**src/rtl/dmem_arbiter.sv**
```systemverilog
// dmem_arbiter: round-robin burst arbiter sharing single-port data_mem.
// Optional DMEM_ARB_PRIO_EN: requester 0 gets fixed, preempting priority.
module dmem_arbiter #(
  parameter int NREQ      = 2,
  parameter int ADDR_W    = 32,
  parameter int DATA_W    = 32,
  parameter int MAX_BURST = 4
) (
  input  logic                     clk,
  input  logic                     rst,
  input  logic [NREQ-1:0]          req,
  input  logic [NREQ-1:0]          we,
  input  logic [NREQ*ADDR_W-1:0]   addr,
  input  logic [NREQ*DATA_W-1:0]   wdata,
  output logic [NREQ-1:0]          gnt,
  output logic [NREQ-1:0]          rvalid,
  output logic [DATA_W-1:0]        rdata,
  output logic [ADDR_W-1:0]        mem_a,
  output logic                     mem_wdme,
  output logic [DATA_W-1:0]        mem_wd,
  input  logic [DATA_W-1:0]        mem_rd
);

  localparam int OW = $clog2(NREQ);
  localparam int BW = $clog2(MAX_BURST) + 1;

  localparam logic [0:0] IDLE = 1'b0;
  localparam logic [0:0] BUSY = 1'b1;

  localparam logic [BW-1:0] LAST    = BW'(MAX_BURST - 1);
  localparam logic [OW-1:0] PTR_RST = OW'(NREQ - 1);
  localparam logic [OW:0]   NREQ_W  = (OW+1)'(NREQ);

  logic [0:0]        state;
  logic [OW-1:0]     owner;
  logic [OW-1:0]     ptr;
  logic [OW-1:0]     win;
  logic [OW:0]       sum;
  logic [BW-1:0]     beat_cnt;
  logic [NREQ-1:0]   rvalid_q;
  logic [DATA_W-1:0] rdata_q;

  logic [ADDR_W-1:0] addr_a  [NREQ];
  logic [DATA_W-1:0] wdata_a [NREQ];

  logic            busy;
  logic            any_req;
  logic            own_req;
  logic            own_we;
  logic            beat;
  logic            rd_beat;
  logic            last;
  logic            preempt;
  logic            ptr_upd;
  logic            done;
  logic [NREQ-1:0] own_oh;

  always_comb begin
    for (int i = 0; i < NREQ; i++) begin
      addr_a[i]  = addr[i*ADDR_W +: ADDR_W];
      wdata_a[i] = wdata[i*DATA_W +: DATA_W];
    end
  end

  // Scan ptr+NREQ down to ptr+1 so the nearest requester after ptr wins.
  always_comb begin
    win = ptr;
    sum = '0;
    for (int k = NREQ; k >= 1; k--) begin
      sum = {1'b0, ptr} + (OW+1)'(k);
      if (sum >= NREQ_W) sum = sum - NREQ_W;
      if (req[sum[OW-1:0]]) win = sum[OW-1:0];
    end
`ifdef DMEM_ARB_PRIO_EN
    if (req[0]) win = '0;
`endif
  end

  assign busy    = (state == BUSY);
  assign any_req = |req;
  assign own_req = req[owner];
  assign own_we  = we[owner];
  assign own_oh  = {{(NREQ-1){1'b0}}, 1'b1} << owner;
  assign beat    = busy & own_req;
  assign rd_beat = beat & ~own_we;
  assign last    = (beat_cnt == LAST);

`ifdef DMEM_ARB_PRIO_EN
  assign preempt = beat & (owner != '0) & req[0];
  assign ptr_upd = (owner != '0);
`else
  assign preempt = 1'b0;
  assign ptr_upd = 1'b1;
`endif

  assign done = busy & (~own_req | (beat & (last | preempt)));

  assign gnt      = busy ? own_oh : '0;
  assign mem_a    = busy ? addr_a[owner] : '0;
  assign mem_wd   = busy ? wdata_a[owner] : '0;
  assign mem_wdme = beat & own_we;
  assign rvalid   = rvalid_q;
  assign rdata    = rdata_q;

  // busy & ~done implies req[owner], i.e. a beat that continues the burst.
  always_ff @(posedge clk or negedge rst) begin
    if (!rst) begin
      state    <= IDLE;
      owner    <= '0;
      ptr      <= PTR_RST;
      beat_cnt <= '0;
    end else begin
      unique case (1'b1)
        !busy: begin
          if (any_req) begin
            state    <= BUSY;
            owner    <= win;
            beat_cnt <= '0;
          end
        end
        busy & done: begin
          state <= IDLE;
          if (ptr_upd) ptr <= owner;
        end
        busy & ~done: begin
          beat_cnt <= beat_cnt + 1'b1;
        end
        default: ;
      endcase
    end
  end

  always_ff @(posedge clk or negedge rst) begin
    if (!rst) begin
      rvalid_q <= '0;
      rdata_q  <= '0;
    end else begin
      rvalid_q <= rd_beat ? own_oh : '0;
      if (rd_beat) rdata_q <= mem_rd;
    end
  end

endmodule

```
**config.mk**
```make
export PLATFORM = ihp-sg13g2
export DESIGN_NAME = dmem_arbiter
export DESIGN_NICKNAME = d
export VERILOG_FILES = /design/src/rtl/dmem_arbiter.sv
export SDC_FILE = /design/constraint.sdc
export NUM_CORES = 1
export LEC_CHECK = 0
export ABC_AREA = 1
export BUFFER_PORTS_ARGS = -buffer_cell sg13g2_buf_4
export CORE_MARGIN = 25
export CORE_UTILIZATION = 41
export DETAILED_ROUTE_END_ITERATION = 12
export PLACE_DENSITY = 0.83
export SYNTH_ARGS = -nofsm -noshare
export SYNTH_HDL_FRONTEND = slang
export SYNTH_SLANG_ARGS = --single-unit
```
**constraint.sdc**
```tcl
create_clock -name clk -period 1.22 [get_ports clk]
set_input_delay 0.183 -clock clk [delete_from_list [all_inputs] [get_ports clk]]
set_output_delay 0.183 -clock clk [all_outputs]
set_load 0.1 [all_outputs]
```
==> results of run 1 <==
## registers in the layout, indices dropped and copies added (netlist names)
signal and flops:
beat_cnt 3, rvalid 2, ptr 1, rdata 32
busy 1, owner 1
## layout by cell type, fill, tap and decap left out
cell / instances
dfrbpq_1: 38
nor3_1: 1
inv_8: 2
nor2_2: 2
inv_2: 2
nand2b_2: 1
buf_4: 211
buf_8: 94
nand2b_1: 2
nor2_1: 1
buf_1: 31
buf_16: 10
inv_1: 67
nand2_2: 93
o21ai_1: 68
buf_2: 11
nand2_1: 50
dfrbpq_2: 2
nand3_1: 40
## worst max path at each step
stage,startpoint,end,slack (ns),depth (start not counted)
2_1_floorplan,owner,mem_a[0],-0.20,4
3_3_place_gp,busy,mem_wd[19],0.01,7
3_5_place_dp,busy,mem_wd[17],-0.02,7
4_1_cts,owner,mem_wd[21],-0.10,6
5_1_grt,owner,rdata[15],-0.26,11
6_report,busy,mem_a[16],-0.21,6
## layout make-up
class	instances	area, µm²	share of cell area [%]
Clock buffer	16	181	1.67
Sequential cell	40	1960	18.1
Timing Repair Buffer	341	5880	54.1
Inverter	71	415	3.82
Multi-Input combinational cell	258	2430	22.3
## power by group
part | internal [W] | switching [W]
Combinational | 0.00460 | 0.00808
Clock | 0.000336 | 0.000376
Sequential | 0.00256 | 0.000300
Total | 0.00750 | 0.00875
## through the flow
step / utilization [%] / setup TNS, ns
after CTS: 88.4 / -4.43
after global placement: 77.9 / 0
final: 95.5 / -12.24
after floorplan: - / -11.42
after detailed placement: 77.9 / -0.0492
after global routing: 95.5 / -18.01
## layer usage
layer / routed length (µm) / vias to the layer above / global-route usage (%)
Metal4: 3570 / 17 / 0.446
Metal1: - / 1903 / -
Metal2: 15100 / 2448 / 34.0
Metal3: 14200 / 489 / 22.8
Metal5: 121 / - / 0
## worst max-delay path, cell delays in order (launching register included)
cell	delay, ns
dfrbpq_2	0.21
buf_2	0.09
nand2_2	0.10
buf_8	0.12
buf_2	0.10
o21ai_1	0.22
buf_8	0.17
## cell families after synthesis
group                  Yosys count
AOI/OAI and AO/OA               68
buffers and inverters           95
DFF                             40
and+or+nand+nor                190
## timing repair
item	4_1_cts	5_1_grt
pin swaps	9	30
setup endpoints to repair	67	96
setup buffers	11	19
hold buffers	0	0
gates resized for setup	117	102
==> impl_metrics.json, run 1 <==
{
  "portBuffers": 266,
  "syn_nets": 559,
  "cts_tree": "built",
  "cp-start-kind": "flip-flop",
  "clockBufferDepth": 2,
  "post-place-cells": 682,
  "clock_sinks": 40,
  "hp-start": "we[0]",
  "ys_types": 14,
  "critPathCaptureType": "output port",
  "rsz0062_at_grt": "yes",
  "area_growth_pct": 126,
  "synth_comb_area_leader": "simple AND/OR/NAND/NOR gates",
  "chipWidth_um": 158,
  "path_class": "reg -> out",
  "drt-wirelength-per-cell_um": 45.4,
  "cts_buffers": 9,
  "finalWorstSetupSlack_ns": -0.211,
  "htree_levels": 3,
  "start_util_pct": 42.3,
  "relSlewSlack_pct": 88.7,
  "die_h_um": 158,
  "num_io_pins": 267,
  "max_cap_violations": 0,
  "violations": "setup timing",
  "diodes": 0,
  "grt_start_max_net_pins": 9,
  "yosys_most_used_dff": "dfrbpq_1",
  "dp_slack_ns": -0.0210,
  "synth_most_common_cell": "nand2_1",
  "dr_total_vias": 4857,
  "whs_path_depth": 2,
  "path_clk_slew_ns": 0.06,
  "grt.total_usage_pct": 14.0,
  "worst_slew_pin_slew_ns": 0.283,
  "yosysWarningCount": 1,
  "drv_fanout": 0,
  "arrival_ns": 1.25,
  "timing.rr.start": "owner",
  "core-area_um2": 11400,
  "r2r_slack_ns": -0.19,
  "max-vdd-ir-drop_mv": 34.8,
  "drtPass1Iterations": 5,
  "setup-violations-final": 97,
  "root_buffer": "buf_4",
  "worstRegToRegCells": 15,
  "crit_required_ns": 1.04,
  "finalNonFillerCells": 726,
  "drc_errors": 0,
  "reg2reg_to": "rdata[5]",
  "fmax_mhz": 699,
  "synth_seq_cells": 40,
  "status": "complete, but fails checks",
  "drt-total-wl_um": 32900,
  "finalClockSkew_ns": 0.0121,
  "dpl_cell_area_um2": 8860,
  "num-nets-final": 887,
  "clock_latency_ns": 0.24,
  "ys_seq_area_share_pct": 40.7,
  "yosys-top-cells-count": "108 x nand2_1, 69 x inv_1, 68 x o21ai_1",
  "viasPerCell": 6.69,
  "cellPowerDensity_nw_per_um2": 1500,
  "fill_cells": 173,
  "synthXorXnorAreaFrac_pct": 0,
  "grt_overflow": 0,
  "grt_pass1_vias": 4175,
  "total_power_w": 0.0163,
  "yosysTopAreaCell": "dfrbpq_1",
  "min_period_ns": 1.43,
  "netlist_area_um2": 4810,
  "period_share_pct": 117,
  "grt_pass1_wl_um": 36300,
  "worstPathMaxFanout": 7,
  "synth_compound_area_share_pct": 12.8,
  "synth_area_leaders": "dfrbpq_1 41%, nand2_1 16%, o21ai_1 13%",
  "syn_avg_cell_area_um2": 12.2,
  "report.final.slew_viol_count": 0,
  "rows": 28,
  "ant_nets": 0,
  "hpwl_um": 19700,
  "hold_violations": 0,
  "synth_cells": 393,
  "design_area_um2": 10900,
  "hold_ws_ns": 0.0693,
  "netlist.area_leader.share_pct": 40.7,
  "n_tap_cell": 0,
  "min_to": "rvalid[0]",
  "yosys.area_share.simple_pct": 33.1,
  "first_iter_violations": 703,
  "drive_gt1_share_pct": 59.0,
  "leakage_nw": 226,
  "hold_class": "in -> reg",
  "antenna_found_initial": 0,
  "synthMuxAreaShare_pct": 0,
  "gp_congestion": 0.687,
  "die-area_um2": 25100
}
Note: power is estimated with default switching activity, not from simulation.
==> inputs of run 2 (changes only) <==
--- a/config.mk
+++ b/config.mk
@@ -9,7 +9,9 @@
 export BUFFER_PORTS_ARGS = -buffer_cell sg13g2_buf_4
 export CORE_MARGIN = 25
 export CORE_UTILIZATION = 41
+export CTS_BUF_LIST = sg13g2_buf_4
 export DETAILED_ROUTE_END_ITERATION = 12
+export GPL_ROUTABILITY_DRIVEN = 1
 export PLACE_DENSITY = 0.83
 export SYNTH_ARGS = -nofsm -noshare
 export SYNTH_HDL_FRONTEND = slang
==> impl_metrics.json, run 2 (synthesized netlist as in run 1, its figures left out) <==
{
  "ant_nets": 0,
  "finalWorstSetupSlack_ns": -0.156,
  "clockBufferDepth": 2,
  "path_class": "reg -> out",
  "crit_required_ns": 1.04,
  "die_h_um": 158,
  "cts_buffers": 9,
  "wl_metal3_um": 13600,
  "relSlewSlack_pct": 88.2,
  "root_buffer": "buf_4",
  "critPathCaptureType": "output port",
  "max_cap_violations": 0,
  "final_cell_mix": "212 x buf_4, 91 x buf_8, 84 x nand2_2",
  "post-place-cells": 682,
  "drc_errors": 0,
  "status": "complete, but fails checks",
  "dr_wl_metal4_um": 2950,
  "drt-total-wl_um": 31000,
  "report.final.slew_viol_count": 0,
  "worstPathMaxFanout": 7,
  "clock_latency_ns": 0.24,
  "dr_total_vias": 4630,
  "finalClockSkew_ns": 0.00678,
  "die-area_um2": 25100,
  "cp-start-kind": "flip-flop",
  "worst_slew_pin_slew_ns": 0.295,
  "arrival_ns": 1.19,
  "first_iter_violations": 631,
  "start_util_pct": 42.3,
  "drtPass1Iterations": 5,
  "core-area_um2": 11400,
  "cellPowerDensity_nw_per_um2": 1480,
  "cts_tree": "built",
  "setup-violations-final": 97,
  "rsz0062_at_grt": "yes",
  "antenna_found_initial": 0,
  "hold_ws_ns": 0.0960,
  "chipWidth_um": 158,
  "htree_levels": 3,
  "hold_violations": 0,
  "grt_pass1_vias": 4179,
  "drt-wirelength-per-cell_um": 42.7,
  "cts_hold_buffers": 0,
  "num-nets-final": 887,
  "violations": "setup timing",
  "grt.total_usage_pct": 14.0,
  "drt-metal2-wl_um": 14300,
  "path_common_cell": "buf_8",
  "diodes": 0,
  "path_clk_slew_ns": 0.05,
  "drv_fanout": 0,
  "fmax_mhz": 727,
  "gp_congestion": 0.687,
  "layout_commonest_cell": "buf_4",
  "clock_sinks": 40,
  "portBuffers": 266,
  "min_period_ns": 1.38,
  "n_tap_cell": 0,
  "area_growth_pct": 123,
  "largest_reg_flops": 32,
  "crit_slowest_cell": "dfrbpq_2",
  "viasPerCell": 6.38,
  "grt_pass1_wl_um": 36200,
  "period_share_pct": 113,
  "grt_overflow": 0,
  "num_io_pins": 267,
  "path_cells": "inv_2 > nor2_2 > buf_8 > buf_1 > nand2_1 > o21ai_1 > buf_8",
  "finalNonFillerCells": 726,
  "hpwl_um": 19700,
  "hold_class": "in -> reg",
  "grt_start_max_net_pins": 9,
  "critical-path-max-stage-delay_ns": 0.21,
  "rows": 28,
  "max-vdd-ir-drop_mv": 29.1,
  "drive_gt1_share_pct": 57.3,
  "leakage_nw": 224
}
run 2: cell count changes in the layout (fill, tap and decap cells not counted), moves of 3 or more:
| cell | change |
|---|---|
| nand2_1 | +9 |
| nand2_2 | -9 |
| inv_1 | +7 |
| buf_1 | -4 |
| buf_8 | -3 |
run 2: what timing repair did:
action	in CTS	in global routing
setup endpoints to repair	67	96
setup buffers	11	17
pin swaps	10	21
gates resized for setup	117	81
run 2: worst paths after layout:
| check | slack [ns] | cells past startpoint | start | endpoint |
|---|---|---|---|---|
| setup / recovery | -0.16 | 7 | busy | mem_a[21] |
| hold / removal | 0.1 | 2 | we[0] | rvalid[0] |
| setup reg to reg | -0.13 | 13 | owner | rdata[2] |
| hold reg to reg | 0.29 | 2 | rdata[1] | rdata[1] |
| max in group asynchronous | 0.75 | 2 | rst | rdata[27] |
| min in group asynchronous | 0.15 | 1 | rst | rdata[14] |
run 2: metal layers:
metal / part of all wire (%) / global-route usage (%) / vias up
Metal2: 46 / 34.0 / 2309
Metal1: - / - / 1910
Metal5: 0.58 / 0 / -
Metal4: 9.5 / 0.446 / 17
Metal3: 44 / 22.7 / 394
run 2: per-stage QoR:
| stage | area (µm²) | TNS, ns | util, % | setup WS [ns] | power, W |
|---|---|---|---|---|---|
| 5_1_grt | 10700 | -14.97 | 94.2 | -0.237 | 0.0163 |
| 4_1_cts | 10000 | -4.08 | 88.3 | -0.0962 | 0.0145 |
| 3_3_place_gp | 8860 | 0 | 77.9 | 0.0125 | 0.0121 |
| 2_1_floorplan | 4870 | -11.42 | - | -0.195 | 0.00939 |
| 3_5_place_dp | 8860 | -0.0492 | 77.9 | -0.0210 | 0.0122 |
| 6_report | 10700 | -8.94 | 94.2 | -0.156 | 0.0159 |
run 2: cell type report:
type / count / area [µm²]
multi-input cells: 258 / 2390
inverters: 71 / 401
clock buffers: 9 / 131
repair buffers: 341 / 5800
clock inverters: 7 / 38.1
flip-flops and latches: 40 / 1960
fillers: 210 / 657
run 2: critical path: cells and delay by family, from the launching register on:
kind,cells,cell delay (ns)
buffers and inverters,4,0.43
AND/OR/NAND/NOR,2,0.22
flip-flops,1,0.21
AO/OA/AOI/OAI,1,0.10
run 2: report_power, final:
group          switching (W)  internal (W)
combinational        0.00790       0.00445
sequential          0.000290       0.00256
clock               0.000379      0.000290
total                0.00857       0.00730
==> inputs of run 3 (changes only) <==
--- a/config.mk
+++ b/config.mk
@@ -5,14 +5,13 @@
 export SDC_FILE = /design/constraint.sdc
 export NUM_CORES = 1
 export LEC_CHECK = 0
-export ABC_AREA = 1
 export BUFFER_PORTS_ARGS = -buffer_cell sg13g2_buf_4
 export CORE_MARGIN = 25
 export CORE_UTILIZATION = 41
 export CTS_BUF_LIST = sg13g2_buf_4
 export DETAILED_ROUTE_END_ITERATION = 12
 export GPL_ROUTABILITY_DRIVEN = 1
-export PLACE_DENSITY = 0.83
+export PLACE_DENSITY = 0.84
 export SYNTH_ARGS = -nofsm -noshare
 export SYNTH_HDL_FRONTEND = slang
 export SYNTH_SLANG_ARGS = --single-unit
==> impl_metrics.json, run 3 <==
{
  "clockBufferDepth": 2,
  "antenna_found_initial": 0,
  "rsz0062_at_grt": "yes",
  "start_util_pct": 42.1,
  "max-vdd-ir-drop_mv": 22.7,
  "num_io_pins": 267,
  "drt-total-wl_um": 24800,
  "report.final.slew_viol_count": 0,
  "portBuffers": 266,
  "syn_avg_cell_area_um2": 14.5,
  "cp-start-kind": "flip-flop",
  "timing.rr.start": "owner",
  "use_metal2_pct": 31.5,
  "diodes": 0,
  "grt_pass1_vias": 3752,
  "viasPerCell": 5.88,
  "synth_area_leaders": "dfrbpq_1 41%, nand2_1 20%, a21oi_1 13%",
  "yosysTopAreaCell": "dfrbpq_1",
  "netlist.area_leader.share_pct": 41.1,
  "violations": "setup timing",
  "drv_fanout": 0,
  "grt_start_max_net_pins": 9,
  "num-nets-final": 801,
  "largest_reg_flops": 32,
  "grt.total_usage_pct": 12.2,
  "total_power_w": 0.0156,
  "first_iter_violations": 237,
  "layout_commonest_cell": "buf_4",
  "cts_buffers": 9,
  "die_h_um": 158,
  "worstRegToRegCells": 7,
  "netlist_area_um2": 4760,
  "crit_path_end": "mem_wd[1]",
  "path_class": "reg -> out",
  "chipWidth_um": 158,
  "ys_types": 23,
  "dr_total_vias": 3725,
  "worst_slew_pin_slew_ns": 0.252,
  "clock_sinks": 40,
  "grt_overflow": 0,
  "htree_levels": 3,
  "max_cap_violations": 0,
  "finalClockSkew_ns": 0.00402,
  "core-area_um2": 11300,
  "synth_cells": 328,
  "relSlewSlack_pct": 90.0,
  "path_cells": "inv_4 > buf_8 > buf_8 > nand2_1 > a21oi_2 > buf_8",
  "status": "complete, but fails checks",
  "synth_most_common_cell": "nand2_1",
  "setup-violations-final": 2,
  "gp_congestion": 0.669,
  "hold_ws_ns": 0.143,
  "arrival_ns": 1.06,
  "cellPowerDensity_nw_per_um2": 1530,
  "hold_violations": 0,
  "yosysWarningCount": 1,
  "drtPass1Iterations": 4,
  "clock_latency_ns": 0.23,
  "n_tap_cell": 0,
  "critical-path-max-stage-delay_ns": 0.24,
  "worstPathMaxFanout": 8,
  "grtUsagemetal4_pct": 0.392,
  "critPathCaptureType": "output port",
  "synth_seq_cells": 40,
  "min_period_ns": 1.24,
  "area_growth_pct": 114,
  "grt_busiest_layer": "Metal2",
  "yosys-top-cells-count": "130 x nand2_1, 68 x a21oi_1, 40 x dfrbpq_1",
  "syn_nets": 494,
  "drc_errors": 0,
  "hpwl_um": 19000,
  "yosys_most_used_dff": "dfrbpq_1",
  "ant_nets": 0,
  "finalWorstSetupSlack_ns": -0.0250,
  "hold_class": "in -> reg",
  "critPathLaunch": "owner",
  "die-area_um2": 24900,
  "r2r_slack_ns": 0.05,
  "dpl_cell_area_um2": 9000,
  "design_area_um2": 10200,
  "drive_gt1_share_pct": 65.7,
  "crit_required_ns": 1.04,
  "leakage_nw": 218,
  "drt-metal2-wl_um": 13100,
  "fmax_mhz": 803,
  "reg2reg_to": "rdata[10]",
  "grt_pass1_wl_um": 31800,
  "dr_wl_metal4_um": 1340,
  "period_share_pct": 102,
  "dp_slack_ns": 0.0543,
  "grtUsagemetal3_pct": 18.5,
  "wl_metal3_um": 10300,
  "path_clk_slew_ns": 0.04,
  "crit_slowest_cell": "dfrbpq_2",
  "ys_seq_area_share_pct": 41.1,
  "cts_tree": "built",
  "final_cell_mix": "223 x buf_4, 96 x nand2_1, 79 x buf_8",
  "drt-wirelength-per-cell_um": 39.1,
  "path_common_cell": "buf_8",
  "rows": 28,
  "root_buffer": "buf_4",
  "fin_util_pct": 90.2
}
==> run 3: per-stage QoR <==
| stage | std cells | setup TNS [ns] |
|---|---|---|
| final | 633 | -0.0410 |
| after global routing | 633 | -1.41 |
| after CTS | 627 | -0.241 |
| after detailed placement | 618 | 0 |
| after global placement | 618 | 0 |
| after floorplan | 328 | -4.74 |
==> run 3: kinds of logic after synthesis <==
kind of cell | share of synthesized area (%)
simple gates | 23.9
compound gates | 14.5
buf+inv | 7.96
flops | 41.1
mux | 12.6
==> run 3: worst min path at each step <==
stage	startpoint	to	slack [ns]	depth (start not counted)
floorplan	beat_cnt[2]	beat_cnt[2]	0.27	2
global placement	beat_cnt[2]	beat_cnt[2]	0.29	2
detailed placement	beat_cnt[2]	beat_cnt[2]	0.29	2
CTS	rst	rdata[28]	0.14	1
global route	mem_rd[5]	rdata[5]	0.12	2
finish	mem_rd[0]	rdata[0]	0.14	2
==> run 3: timing repair <==
item / in CTS / in global routing
resized for setup: 79 / 93
setup endpoints to repair: 63 / 62
pin swaps: 0 / 38
setup buffers: 0 / 6
hold buffers: 0 / 0
==> run 3: layer usage <==
layer   share of wire, %  up-vias
Metal5                 0        -
Metal4               5.4        0
Metal3                42      155
Metal2                53     1837
Metal1                 -     1733
==> run 3: final cells by class <==
| class | instances | area (µm²) |
|---|---|---|
| Clock buffer | 9 | 131 |
| Fill cell | 335 | 1110 |
| Inverter | 3 | 25.4 |
| Multi-Input combinational cell | 258 | 2890 |
| Sequential cell | 40 | 1960 |
| Timing Repair Buffer | 323 | 5210 |
==> run 3: where the power goes <==
| group | internal (W) | total (W) | switching (W) |
|---|---|---|---|
| combinational | 0.00421 | 0.0122 | 0.00795 |
| clock | 0.000270 | 0.000554 | 0.000284 |
| sequential | 0.00262 | 0.00290 | 0.000276 |
| total | 0.00711 | 0.0156 | 0.00851 |
==> run 3: critical path: cells and delay by family, from the launching register on <==
family,cells,cell delay (ns)
buffers and inverters,4,0.38
DFF,1,0.24
AOI/OAI and AO/OA,1,0.12
and+or+nand+nor,1,0.09
